`src/rtl/nthash_feeder.sv`:
```
// nthash_feeder
//   Front end for the md4block engine in the NT-hash cracking pipeline.
//   It collects an ASCII password one character per beat and widens each
//   character to UTF-16LE. It then builds the single padded 512-bit MD4
//   block, starts md4block with the standard IV and waits for it to finish.
//   The resulting 128-bit NT hash is held until the consumer takes it.
//
// Ports
//   clk, rst_n              clock (rising edge), asynchronous active-low reset
//   char_valid/ready        character beat handshake (ready only while collecting)
//   char_data, char_last    ASCII byte (8'h00 = terminator), final-beat marker
//   hash_valid/ready        result handshake; hash/hash_err held while valid
//   hash, hash_err          NT hash (first digest byte in [127:120]), truncation flag
//   busy                    low only when idle with an empty buffer
//   md4_irdy                one-cycle start pulse to md4block
//   md4_state_a..d          constant MD4 initial state
//   md4_data                message block, message byte i at [511-8i -: 8]
//   md4_ordy                md4block done pulse
//   md4_newstate_a..d       md4block result, valid with md4_ordy
module nthash_feeder #(
   parameter int MAX_CHARS = 27
) (
   input  logic         clk,
   input  logic         rst_n,
   input  logic         char_valid,
   output logic         char_ready,
   input  logic [7:0]   char_data,
   input  logic         char_last,
   output logic         hash_valid,
   input  logic         hash_ready,
   output logic [127:0] hash,
   output logic         hash_err,
   output logic         busy,
   output logic         md4_irdy,
   output logic [31:0]  md4_state_a,
   output logic [31:0]  md4_state_b,
   output logic [31:0]  md4_state_c,
   output logic [31:0]  md4_state_d,
   output logic [511:0] md4_data,
   input  logic         md4_ordy,
   input  logic [31:0]  md4_newstate_a,
   input  logic [31:0]  md4_newstate_b,
   input  logic [31:0]  md4_newstate_c,
   input  logic [31:0]  md4_newstate_d
);

   localparam int CW = $clog2(MAX_CHARS + 1);

   typedef enum logic [2:0] {
      S_COLLECT,
      S_PAD,
      S_START,
      S_WAIT,
      S_DONE
   } state_t;

   state_t         state_reg;
   logic [CW-1:0]  count_reg;
   logic           overflow_reg;
   logic [511:0]   buffer_reg;
   logic           char_ready_reg;
   logic           hash_valid_reg;
   logic [127:0]   hash_reg;
   logic           hash_err_reg;
   logic           md4_irdy_reg;

   // MSB of message byte 2*count, i.e. where the next UTF-16LE code unit
   // (or the 0x80 pad marker) lands.
   logic [8:0]     char_hi;
   logic [15:0]    bit_len;
   logic [127:0]   hash_next;
   logic [31:0]    newstate [4];

   assign char_hi = 9'(511 - 16 * int'(count_reg));
   assign bit_len = 16'(count_reg) << 4;

   // The MD4 digest is the state words serialised little-endian, so each
   // word is byte-swapped to put the first digest byte at the top.
   assign newstate[0] = md4_newstate_a;
   assign newstate[1] = md4_newstate_b;
   assign newstate[2] = md4_newstate_c;
   assign newstate[3] = md4_newstate_d;

   generate
      for (genvar gi = 0; gi < 4; gi++) begin : g_bswap
         assign hash_next[127-32*gi -: 32] = {newstate[gi][7:0],   newstate[gi][15:8],
                                              newstate[gi][23:16], newstate[gi][31:24]};
      end
   endgenerate

   always_ff @(posedge clk or negedge rst_n) begin
      if (!rst_n) begin
         state_reg      <= S_COLLECT;
         count_reg      <= '0;
         overflow_reg   <= 1'b0;
         buffer_reg     <= '0;
         char_ready_reg <= 1'b1;
         hash_valid_reg <= 1'b0;
         hash_reg       <= '0;
         hash_err_reg   <= 1'b0;
         md4_irdy_reg   <= 1'b0;
      end else begin
         md4_irdy_reg <= 1'b0;
         case (state_reg)
            S_COLLECT: begin
               if (char_valid) begin
                  if (char_data != 8'h00) begin
                     if (count_reg < CW'(MAX_CHARS)) begin
                        buffer_reg[char_hi -: 16] <= {char_data, 8'h00};
                        count_reg                 <= CW'(count_reg + 1'b1);
                     end else begin
                        overflow_reg <= 1'b1;
                     end
                  end
                  if (char_last) begin
                     char_ready_reg <= 1'b0;
                     state_reg      <= S_PAD;
                  end
               end
            end
            S_PAD: begin
               buffer_reg[char_hi -: 8] <= 8'h80;
               buffer_reg[63:56]        <= bit_len[7:0];
               buffer_reg[55:48]        <= bit_len[15:8];
               buffer_reg[47:0]         <= '0;
               md4_irdy_reg             <= 1'b1;
               state_reg                <= S_START;
            end
            S_START: begin
               state_reg <= S_WAIT;
            end
            S_WAIT: begin
               // md4block has no reset, so a done pulse is only trusted here.
               if (md4_ordy) begin
                  hash_reg       <= hash_next;
                  hash_err_reg   <= overflow_reg;
                  hash_valid_reg <= 1'b1;
                  state_reg      <= S_DONE;
               end
            end
            S_DONE: begin
               if (hash_ready) begin
                  hash_valid_reg <= 1'b0;
                  buffer_reg     <= '0;
                  count_reg      <= '0;
                  overflow_reg   <= 1'b0;
                  char_ready_reg <= 1'b1;
                  state_reg      <= S_COLLECT;
               end
            end
            default: begin
               state_reg <= S_COLLECT;
            end
         endcase
      end
   end

   assign char_ready  = char_ready_reg;
   assign hash_valid  = hash_valid_reg;
   assign hash        = hash_reg;
   assign hash_err    = hash_err_reg;
   assign md4_irdy    = md4_irdy_reg;
   assign md4_data    = buffer_reg;
   assign busy        = !(state_reg == S_COLLECT && count_reg == '0);

   assign md4_state_a = 32'h67452301;
   assign md4_state_b = 32'hefcdab89;
   assign md4_state_c = 32'h98badcfe;
   assign md4_state_d = 32'h10325476;

endmodule
```
`config.mk`:
```
export PLATFORM = ihp-sg13g2
export DESIGN_NAME = nthash_feeder
export DESIGN_NICKNAME = d
export VERILOG_FILES = /design/src/rtl/nthash_feeder.sv
export SDC_FILE = /design/constraint.sdc
export NUM_CORES = 1
export LEC_CHECK = 0
export BUFFER_PORTS_ARGS = -buffer_cell sg13g2_buf_4
export CORE_ASPECT_RATIO = 0.6
export CORE_MARGIN = 24
export CORE_UTILIZATION = 50
export CTS_CLUSTER_SIZE = 5
export DETAILED_ROUTE_END_ITERATION = 10
export PLACE_DENSITY = 0.81
export SETUP_SLACK_MARGIN = 0.5
export SLEW_MARGIN = 20
export SYNTH_ARGS = -nofsm -noshare
export SYNTH_HDL_FRONTEND = slang
export SYNTH_SLANG_ARGS = --single-unit
```
`constraint.sdc`:
```
create_clock -name clk -period 3.11 [get_ports clk]
set_input_delay 0.311 -clock clk [delete_from_list [all_inputs] [get_ports clk]]
set_output_delay 0.311 -clock clk [all_outputs]
set_load 0.02 [all_outputs]
```
**Word-level counts from Yosys, hierarchy flattened**

Index checks and enable logic that the tools add are counted.

- Bits in registers: 653
- Input bits: 142
- Output and inout bits: 773
- Logic and storage cells: 72

- Add/sub/neg operators: 3
- $lt $le $gt $ge: 1
- Equality and inequality tests: 11
- Shift operators: 4
- Muxes and demuxes: 29
- Reduce and logical (&&, ||, !) cells: 15

Operators by type and width:

| cell | number |
|---|---|
| 512-bit two-way mux | 4 |
| 512-bit one-hot mux with 3 select lines | 1 |
| 512-bit bitwise mux | 2 |
| 16-bit by 11-bit variable shift with 527-bit output (first input constant) | 1 |
| 16-bit by 11-bit variable part select with 527-bit output | 1 |
| 8-bit by 11-bit variable shift with 519-bit output (first input constant) | 1 |
| 8-bit by 11-bit variable part select with 519-bit output (first input constant) | 1 |
| 5-bit two-way mux | 4 |
| 3-bit one-hot mux with 5 select lines | 1 |
| 5-bit AND reduction | 3 |
| 2-bit != test (second input constant) | 7 |
| 3-bit two-way mux | 4 |
| 9-bit negator with 11-bit output | 1 |
| 5-bit one-hot mux with 2 select lines | 1 |
| 1-bit two-way mux | 9 |
| 9-bit subtractor (first input constant) | 1 |
| 4-bit AND reduction | 2 |
| 8-bit nonzero test | 1 |
| 3-bit by 2-bit equality test with 1-bit output (second input constant) | 2 |
| 1-bit one-hot mux with 2 select lines | 3 |
| 5-bit by 1-bit adder with 5-bit output (second input constant) | 1 |
| 5-bit zero test | 1 |
| 5-bit less-than comparator (second input constant) | 1 |
| 2-bit nonzero test | 2 |
| 8 further kinds | 8 |

**Depth between registers and ports, before layout**

Gate-level depths: netlist of run 1.

- Depth after elaboration: 8
- Mapped depth: 10
- Mapped depth without buffers: 5

**Least setup slack after synthesis of run 1**

Ideal clock, no wire load.

- Path type: input to register
- Start: in char_data[7]
- End: reg buffer_reg[216] (netlist: md4_data[216])
- Library setup time: 0.117 ns
- Arrival time: 1.225 ns
- Data required time: 2.993 ns
- Slack: 1.768 ns
- Stages: 9
- Buffers on the path: 4
- Cell sequence: nor4_2 a221oi_1 buf_4 a21o_2 buf_8 buf_16 o21ai_1 buf_4 a21o_1

- Longest elaborated chain between the ends: 6
- Elaborated cells between the ends (all ways): 9
- Those cells by class: eq/ne (1); shift (1); mux (5); reduce/logical (2)

RTL lines:

| element | RTL line | source |
|---|---|---|
| start, declared | 27 | `input logic [7:0] char_data,` |
| 16-bit by 11-bit variable part select with 527-bit output | 109 | `buffer_reg[char_hi -: 16] <= {char_data, 8'h00};` |
| 512-bit bitwise mux | 109 |  |
| 512-bit two-way mux | 108 | `if (count_reg < CW'(MAX_CHARS)) begin` |
| 512-bit two-way mux | 107 | `if (char_data != 8'h00) begin` |
| 512-bit two-way mux | 106 | `if (char_valid) begin` |
| 512-bit one-hot mux with 3 select lines | 104 | `case (state_reg)` |
| end signal, assigned by index | 109 |  |
| end, declared | 60 | `logic [511:0] buffer_reg;` |

Parallel ways exist; a longest one is shown, timed or not. The select of a mux whose other input is x is not followed.
A chain may end at the register's enable or synchronous reset.

**Final worst setup path of run 1**

- Start: reg count_reg[0]
- End: reg buffer_reg[88] (netlist: md4_data[88])

- Longest elaborated chain between the ends: 8
- Elaborated cells between the ends (all ways): 15
- Those cells by class: add/sub (2); order compare (1); eq/ne (1); shift (4); mux (6); reduce/logical (1)

RTL lines:

| element | RTL line | source |
|---|---|---|
| start, declared | 58 | `logic [CW-1:0] count_reg;` |
| start signal, assigned | 110 | `count_reg <= CW'(count_reg + 1'b1);` |
| 9-bit subtractor | 74 | `assign char_hi = 9'(511 - 16 * int'(count_reg));` |
| 9-bit negator with 11-bit output | 109, 122 |  |
| 16-bit by 11-bit variable part select with 527-bit output or 16-bit by 11-bit variable shift with 527-bit output (tied branches) | 109 |  |
| 512-bit bitwise mux | 109 |  |
| 512-bit two-way mux | 108 |  |
| 512-bit two-way mux | 107 |  |
| 512-bit two-way mux | 106 |  |
| 512-bit one-hot mux with 3 select lines | 104 |  |

Parallel ways exist; a longest one is shown, timed or not. The select of a mux whose other input is x is not followed.

==> reports/qor.csv, run 1 <==
metric;value;unit
status;complete, but fails checks;
violations in the final reports;fanout limit;
P per Cell Area;472;nW/µm²
wirelength, routed;137;mm
detailed-route via count;19400;
Worst setup EP type;register;
share of cells above drive strength 1;33.4;%
TritonCTS Sinks;622;
setup TNS;0;ns
worst skew pair latency;0.38;ns
Syn Std Cell Area;45800;µm²
Hold Crit Class;in -> reg;
worst endpoint required time;3.34;ns
GR Util Metal2;34.5;%
Hold Path End;hash[95];
fin crit share;69.4;%
routability cong.;0.607;
Initial DRT Pass Iterations;5;
Final Util;71.4;%
Setup violations, final;0;
Max Cap Viol;0;
Pleak;2330;nW
clock edge transition at the registers on the reported setup and hold paths;0.02;ns
I/O Pins;915;
Power Total;30.3;mW
Crit path max-delay family;compound AO/OA/AOI/OAI gates;
Worst Reg-to-Reg Cells;7;
Hold Crit Depth;2;
Avg Inst Size Synth;22.4;µm²
Final Worst Setup Slack;0.951;ns
most used cell along the critical path;buf_1;
Peak Freq;463;MHz
Total GRT Usage;13.7;%
antenna violations before repair;0;
Max Slew Vio Count;0;
Clock Path Buffers;4;
RSZ-0062 raised after global routing;no;
nets;3198;
Crit Path Max Fanout;8;
vias in the first global route;20000;
Starting Density;50.9;%
ant diodes;0;
Final HPWL DP;107;mm
most common cell after layout, fill and taps aside;buf_4;
CTS Hold Bufs;0;
largest cells by area after synthesis;dfrbpq_1, mux2_1, o21ai_1;
hold_sp;md4_newstate_b[7];
CTS Root Cell;buf_16;
Synth top area share;66.5;%
DR iter-0 viols;1397;
Placed Cells incl. Taps;2880;
core area;90100;µm²
Critical Path Source Type;register;
FF-to-FF setup slack;0.95;ns
most frequent cells in the layout;buf_4, dfrbpq_1, o21ai_1, buf_1, buf_16;
sequential area share after synthesis;66.5;%
pre-CTS setup slack;0.983;ns
Core Rows;61;
Die W;439;µm
Worst Skew;0.00956;ns
Buf+Inv Stages, Crit Path;2;
GR Overflow Total;0;
largest net degree at the start of global routing;17;
first-pass GRT wire length;191;mm
Fin. Hold Viols;0;
routed len/inst;44.8;µm
fin crit period;2.16;ns
Post-CTS Resized;0;
vias per cell;6.34;
arrival time worst endpoint;2.39;ns
CTS tree;built;
DRC errors left;0;
Die ar.;124000;µm²
Routed Antenna Nets;0;
port bufs;755;
Die Height;283;µm
Worst-Margin Slew;0.692;ns
#FFs+latches synth;622;
Relative slew margins;72.4;%
crit path kind;reg -> reg;
area post-placement;56300;µm²
Cells after Synth;2047;
# Post-CTS Setup Buffers;0;
worst-path cell with the longest stage delay;a221oi_1;
area leader, netlist;dfrbpq_1;
GRT busiest layer;Metal2;
R2R Path Start;count_reg[0];
total CTS buffers;174;
final instance area;64300;µm²
grt Metal3 use;21.1;%
worst hold margin;0.123;ns
Crit path largest cell delay;0.47;ns
Layout area overhead;40.4;%
Layout fillers;3461;
Syn. warnings;1;
Metal4 usage;0.612;%
library cells used by synthesis;34;
Post-Layout Cell Count;3058;
Worst R2R End;md4_data[88];
H-tree depth;5;
max FFs per register;481;
max-fanout violation count;1;
VDD IR max;6.08;mV
worst path cell trace;a21o_1 > a221oi_1 > and2_1 > buf_1 > nand3_1 > buf_1 > o21ai_1;
Tapcells;0;
-- cell usage after synthesis --
| library cell | number |
|---|---|
| nor2_1 | 30 |
| inv_1 | 25 |
| buf_16 | 7 |
| tiehi | 1 |
| buf_8 | 25 |
| a21oi_1 | 43 |
| buf_4 | 44 |
| a21o_1 | 102 |
| nor2b_1 | 162 |
| nand2_1 | 29 |
| nand2b_1 | 20 |
| a21oi_2 | 14 |
| nand3_1 | 13 |
| nand2_2 | 2 |
| nand3b_1 | 2 |
| nor2_2 | 11 |
| buf_2 | 55 |
| a21o_2 | 1 |
| nand4_1 | 9 |
| buf_1 | 190 |
| dfrbpq_1 | 622 |
| nor3_1 | 65 |
| nor4_2 | 4 |
| and3_1 | 4 |
| tielo | 1 |
| nor3_2 | 50 |
| xor2_1 | 1 |
| and2_1 | 122 |
| a22oi_1 | 6 |
| o21ai_1 | 250 |
| mux2_1 | 129 |
| or2_1 | 6 |
| inv_2 | 1 |
| a221oi_1 | 1 |
-- routing by layer --
metal   routed length [µm]  share of wire (%)  vias up
Metal5                 195               0.14        -
Metal4                5220                3.8       29
Metal3               58500                 43      618
Metal2               73000                 53     9633
Metal1                   -                  -     9119
-- cell type report --
type	count	area (µm²)	share of cell area (%)
multi-input combinational	1076	11800	18.3
sequential	622	30500	47.4
timing repair buffer	997	12700	19.8
inverter	26	143	0.223
tie	159	1150	1.79
clock buffer	178	8050	12.5
-- how the worst max path moves through the flow --
stage                 start             to  cells after the start
4_1_cts        state_reg[1]      hash[124]                      7
2_1_floorplan  char_data[7]  md4_data[216]                      9
5_1_grt        count_reg[0]  md4_data[234]                      7
3_5_place_dp   char_data[7]   md4_data[88]                      8
3_3_place_gp   char_data[7]  md4_data[120]                      8
6_report       count_reg[0]   md4_data[88]                      7
-- cells by family after synthesis --
kind of cell	after synthesis	share of synthesized area [%]
AOI/OAI and AO/OA	417	9.28
xor gates and xnor gates	1	0.0317
buffers and inverters	347	7.78
DFF	622	66.5
muxes	129	5.11
other	2	0.0317
and+or+nand+nor	529	11.3
-- where the power goes --
group	internal, mW	switching, mW
Clock	8.28	3.16
Sequential	12.6	0.575
Combinational	2.31	3.37
Total	23.2	7.11
Power figures use the tool's default switching activity.
==> inputs of run 2 (changes only) <==
Settings changed: CORE_UTILIZATION 50 to 46, PLACE_DENSITY 0.81 to 0.78.
Clock period 3.11 ns to 1.9 ns, I/O delays scaled along.
==> run 2 against run 1 <==
  * Critical path depth grew 4
  * Utilization rose by 0.88 points
  * Worst setup slack lost 0.68 ns
  * Largest cell class unchanged
  * Non-clock buffer count grew 303
  * The flow still finishes with violations (fanout limit)
  * First-iteration DRC count rose by 36%
  * Final cell count rose by 9.9%
==> reports/qor.csv, run 2 (synthesis results as in run 1) <==
metric;value;unit;change
Clock Path Buffers;4;;unchanged
worst path cell trace;a21o_2 > a221oi_1 > buf_2 > a21oi_2 > buf_2 > buf_2 > buf_8 > buf_16 > buf_8 > o21ai_1 > nand2b_1;;
Core Rows;64;;+4.9%
Crit path largest cell delay;0.20;ns;-0.27 ns
Routed Antenna Nets;0;;unchanged
Placed Cells incl. Taps;2933;;+1.8%
Pleak;2620;nW;+13%
detailed-route via count;21700;;+12%
crit path kind;reg -> reg;;
vias per cell;6.44;;+1.6%
total CTS buffers;174;;unchanged
Peak Freq;616;MHz;+33%
cell internal pwr;40.9;mW;+76%
H-tree depth;5;;unchanged
VDD IR max;13.7;mV;+130%
GR Overflow Total;0;;unchanged
Worst Skew;0.0157;ns;+0.00610 ns
Crit path max-delay family;compound AO/OA/AOI/OAI gates;;
violations in the final reports;fanout limit;;
Starting Density;46.5;%;-4.3 points
Fin. Hold Viols;0;;unchanged
area post-placement;56900;µm²;+1.1%
CTS Root Cell;buf_16;;
Die W;455;µm;+3.8%
Worst Reg-to-Reg Cells;11;;+4
Switching Share;24.5;%;+1.0 points
vias in the first global route;21800;;+8.7%
Hold Crit Class;in -> reg;;
pre-CTS setup slack;-0.271;ns;-1.25 ns
arrival time worst endpoint;1.88;ns;-0.51 ns
CTS tree;built;;
Max Slew Vio Count;0;;unchanged
Metal4 routed WL;8.02;mm;+54%
Crit Path Max Fanout;5;;-3
Post-Layout Cell Count;3361;;+9.9%
fin crit share;85.5;%;+16 points
Layout area overhead;55.3;%;
uppermost routed layer;Metal5;;
DR iter-0 viols;1902;;+36%
RSZ-0062 raised after global routing;yes;;
Final HPWL DP;111;mm;+3.0%
Die Height;292;µm;+3.5%
FF-to-FF setup slack;0.28;ns;-0.68 ns
DR WL Metal3;64.1;mm;+9.7%
Worst-Margin Slew;0.430;ns;-0.262 ns
Critical Path Source Type;register;;
worst endpoint required time;2.16;ns;-1.18 ns
combinational power share;24.8;%;+6.0 points
most used cell along the critical path;buf_2;;
share of cells above drive strength 1;39.7;%;+6.3 points
Power Total;54.2;mW;+79%
I/O Pins;915;;unchanged
Seq pwr share;40.2;%;-3.3 points
final instance area;71200;µm²;+11%
worst-path cell with the longest stage delay;a221oi_1;;
clock edge transition at the registers on the reported setup and hold paths;0.02;ns;about the same
setup TNS;0;ns;unchanged
most common cell after layout, fill and taps aside;buf_4;;
P per Cell Area;762;nW/µm²;+62%
status;complete, but fails checks;;
Initial DRT Pass Iterations;5;;unchanged
core area;98500;µm²;+9.3%
antenna violations before repair;0;;unchanged
ant diodes;0;;unchanged
Setup violations, final;0;;unchanged
nets;3501;;+9.5%
max FFs per register;481;;unchanged
clock share of power;35.0;%;-2.7 points
max-fanout violation count;1;;unchanged
Relative slew margins;82.9;%;+10 points
routability cong.;0.632;;+4.0%
fin crit period;1.62;ns;-0.535 ns
port bufs;755;;unchanged
Total GRT Usage;14.2;%;+0.45 points
routed len/inst;47.0;µm;+4.9%
Final Worst Setup Slack;0.276;ns;-0.675 ns
Critical Path Stages;11;;+4
largest net degree at the start of global routing;17;;unchanged
Tapcells;0;;unchanged
Max Cap Viol;0;;unchanged
critical path launch point;count_reg[0];;
Worst setup EP type;register;;
first-pass GRT wire length;209;mm;+9.6%
TritonCTS Sinks;622;;unchanged
Die ar.;133000;µm²;+7.5%
Critical Path End;md4_data[185];;
most frequent cells in the layout;buf_4, dfrbpq_1, o21ai_1, buf_16, buf_1;;
DRC errors left;0;;unchanged
wirelength, routed;158;mm;+15%
Buf+Inv Stages, Crit Path;6;;+4
Worst R2R End;md4_data[185];;
Metal2 wire length;85.3;mm;+17%
switching power;13.3;mW;+87%
R2R Path Start;count_reg[0];;
worst skew pair latency;0.40;ns;+0.02 ns
run 2: tightest hold or removal path: cells and delay by family:
kind,cells,cell delay [ns]
and+or+nand+nor,1,0.08
AOI/OAI and AO/OA,1,0.08
buffers and inverters,1,0.07
run 2: timing repair:
item / in CTS / in global routing
resized for setup: 241 / 153
setup buffers: 94 / 26
hold buffers: 130 / 0
pin swaps: 115 / 116
endpoints found under the hold margin: 129 / 0
setup endpoints to repair: 563 / 515
run 2: routing by layer:
metal | vias up | GRT usage, %
Metal1 | 9727 | -
Metal2 | 11000 | 36.2
Metal3 | 951 | 21.1
Metal4 | 21 | 1.09
Metal5 | - | 0.0883
run 2: power groups by stage:
stage | Clock, mW | Combinational [mW] | Sequential, mW
finish | 19.0 | 13.5 | 21.8
floorplan | 0 | 4.67 | 22.5
global route | 19.4 | 14.0 | 21.9
detailed placement | 0 | 9.49 | 21.7
CTS | 18.7 | 11.2 | 21.6
global placement | 0 | 9.29 | 21.6
run 2: layout make-up:
class | count | area (µm²)
flip-flops and latches | 622 | 30500
fillers | 3461 | 27300
multi-input cells | 1076 | 12300
inverters | 26 | 143
tie cells | 159 | 1150
repair buffers | 1300 | 19000
clock buffers | 178 | 8050
run 2: through the flow:
step	hold WS (ns)	util [%]
2_1_floorplan	0.262	-
3_3_place_gp	0.266	57.7
3_5_place_dp	0.268	57.8
4_1_cts	0.0177	70.6
5_1_grt	0.0279	72.3
6_report	0.0718	72.3
run 2: worst min-delay path by stage:
stage / from / endpoint / slack, ns / cells after the start
after CTS: md4_ordy / state_reg[0] / 0.02 / 4
after floorplan: overflow_reg / overflow_reg / 0.26 / 2
after detailed placement: md4_data[45] / md4_data[45] / 0.27 / 1
final: char_data[5] / md4_data[317] / 0.07 / 3
after global placement: md4_data[78] / md4_data[78] / 0.27 / 1
after global routing: char_data[5] / md4_data[317] / 0.03 / 3
==> inputs of run 3 (changes only) <==
==> constraint.sdc (replaced) <==
create_clock -name clk -period 1.9 [get_ports clk]
set_input_delay 0.38 -clock clk [delete_from_list [all_inputs] [get_ports clk]]
set_output_delay 0.38 -clock clk [all_outputs]
set_load 0.02 [all_outputs]
==> run 3 against run 2 <==
  * The run still ends with fanout limit unresolved
  * Wire length decreased by 7.1%
  * Maximum frequency decreased by 3.7%
  * Sequential share of layout area increased by 1.0 points
  * Via count decreased by 4.3%
  * Critical path depth decreased by 1
  * Clock power about the same
  * Worst setup slack got worse by 0.063 ns
  * Critical endpoint is now md4_data[282]
  * Largest cell class unchanged
==> reports/qor.csv, run 3 (synthesis results as in run 1) <==
metric;value;unit;change
max-fanout violation count;1;;unchanged
GR Overflow Total;0;;unchanged
Relative slew margins;85.9;%;+3.1 points
Peak Freq;593;MHz;-3.7%
clock edge transition at the registers on the reported setup and hold paths;0.02;ns;about the same
most used cell along the critical path;buf_8;;
Worst setup EP type;register;;
Final Util;70.6;%;-1.7 points
Fin. Hold Viols;0;;unchanged
H-tree depth;5;;unchanged
Power Total;53.6;mW;-1.2%
Setup violations, final;0;;unchanged
RSZ-0062 raised after global routing;yes;;
routability cong.;0.625;;-1.1%
Worst Reg-to-Reg Cells;10;;-1
Max Cap Viol;0;;unchanged
wirelength, routed;147;mm;-7.1%
Starting Density;46.5;%;unchanged
Crit path largest cell delay;0.20;ns;about the same
Die Height;292;µm;unchanged
status;complete, but fails checks;;
CTS tree;built;;
worst hold margin;0.187;ns;+0.115 ns
VDD IR max;17.9;mV;+30%
share of cells above drive strength 1;42.8;%;+3.2 points
violations in the final reports;fanout limit;;
DR WL Metal3;61.3;mm;-4.4%
arrival time worst endpoint;1.93;ns;+0.05 ns
Final HPWL DP;109;mm;-1.0%
Layout area overhead;51.6;%;
CTS Root Cell;buf_16;;
crit path kind;reg -> reg;;
DRC errors left;0;;unchanged
most common cell after layout, fill and taps aside;buf_4;;
most frequent cells in the layout;buf_4, dfrbpq_1, o21ai_1, buf_1, buf_16;;
Critical Path Source Type;register;;
Placed Cells incl. Taps;2959;;+0.89%
Crit path max-delay family;buffers and inverters;;
Clock Path Buffers;4;;unchanged
TritonCTS Sinks;622;;unchanged
max FFs per register;481;;unchanged
hold_sp;md4_newstate_a[7];;
port bufs;755;;unchanged
DR iter-0 viols;1683;;-12%
final instance area;69500;µm²;-2.4%
fin crit period;1.69;ns;+0.0627 ns
worst endpoint required time;2.14;ns;-0.02 ns
Routed Antenna Nets;0;;unchanged
Initial DRT Pass Iterations;5;;unchanged
Core Rows;64;;unchanged
detailed-route via count;20700;;-4.3%
R2R Path Start;count_reg[2];;
worst-path cell with the longest stage delay;dfrbpq_2;;
ant diodes;0;;unchanged
first-pass GRT wire length;199;mm;-4.8%
total CTS buffers;174;;unchanged
largest net degree at the start of global routing;17;;unchanged
antenna violations before repair;0;;unchanged
Metal2 wire length;78.7;mm;-7.8%
Worst R2R End;md4_data[282];;
worst skew pair latency;0.39;ns;about the same
Buf+Inv Stages, Crit Path;5;;-1
Tapcells;0;;unchanged
vias in the first global route;21100;;-3.2%
P per Cell Area;771;nW/µm²;+1.2%
Post-Layout Cell Count;3244;;-3.5%
Max Slew Vio Count;0;;unchanged
worst path cell trace;buf_8 > buf_8 > a21o_1 > a221oi_1 > buf_2 > buf_8 > and2_2 > nand3_1 > buf_2 > o21ai_1;;
core area;98500;µm²;unchanged
Hold Crit Depth;2;;-1
area post-placement;57500;µm²;+1.1%
Crit Path Max Fanout;8;;+3
Worst-Margin Slew;0.353;ns;-0.0767 ns
vias per cell;6.39;;-0.83%
Hold Path End;hash[127];;
FF-to-FF setup slack;0.21;ns;-0.06 ns
Metal4 routed WL;6.46;mm;-20%
routed len/inst;45.2;µm;-3.7%
Die W;455;µm;unchanged
Pleak;2660;nW;+1.6%
Total GRT Usage;13.4;%;-0.78 points
fin crit share;88.8;%;+3.3 points
nets;3384;;-3.3%
Worst Skew;0.0126;ns;-0.00308 ns
I/O Pins;915;;unchanged
Die ar.;133000;µm²;unchanged
Layout fillers;3712;;+7.3%
Hold Crit Class;in -> reg;;
-- run 3: changes by cell type in the layout (fill, tap and decap cells not counted), moves of 3 or more --
cell,delta
buf_1,+9
nor3_2,-5
nand2_2,-4
dlygate4sd3_1,-130
nor2b_2,+41
nand2_1,+4
buf_8,+7
a21oi_2,+25
nor3_1,+5
buf_2,+13
buf_16,+3
buf_4,-19
nor2b_1,-41
a21oi_1,-25
-- run 3: report_power, final --
group / total, mW / switching, mW / internal [mW]
clock: 18.8 / 5.27 / 13.6
sequential: 21.6 / 0.969 / 20.7
combinational: 13.1 / 6.52 / 6.59
total: 53.6 / 12.8 / 40.8
-- run 3: worst max path at each step --
stage,startpoint,end,cells past startpoint
detailed placement,char_data[0],md4_data[235],10
global route,count_reg[2],busy,6
CTS,count_reg[0],busy,6
global placement,char_data[0],md4_data[492],9
floorplan,char_data[0],md4_data[216],9
finish,count_reg[2],md4_data[282],10
-- run 3: through the flow --
stage,worst slack (ns),TNS [ns]
after floorplan,0.500,0
after global placement,-0.0254,-0.854
after detailed placement,-0.122,-2.51
after CTS,0.278,0
after global routing,0.161,0
final,0.213,0
-- run 3: layout make-up --
cell class                      instances  area [µm²]  area share, %
Clock buffer                          178        8050           11.6
Inverter                               26         145          0.209
Multi-Input combinational cell       1076       12600           18.1
Sequential cell                       622       30500           43.9
Tie cell                              159        1150           1.66
Timing Repair Buffer                 1183       17100           24.6
-- run 3: routing by layer --
layer	vias up	share of wire, %	track usage [%]
Metal1	9491	-	-
Metal2	10300	54	34.0
Metal3	869	42	20.6
Metal4	25	4.4	0.521
Metal5	-	0.15	0.0202
-- run 3: timing repair --
item / in CTS / in global routing
endpoints found under the hold margin: 0 / 0
setup endpoints to repair: 539 / 533
hold buffers: 0 / 0
pin swaps: 137 / 130
setup buffers: 72 / 35
resized for setup: 225 / 158
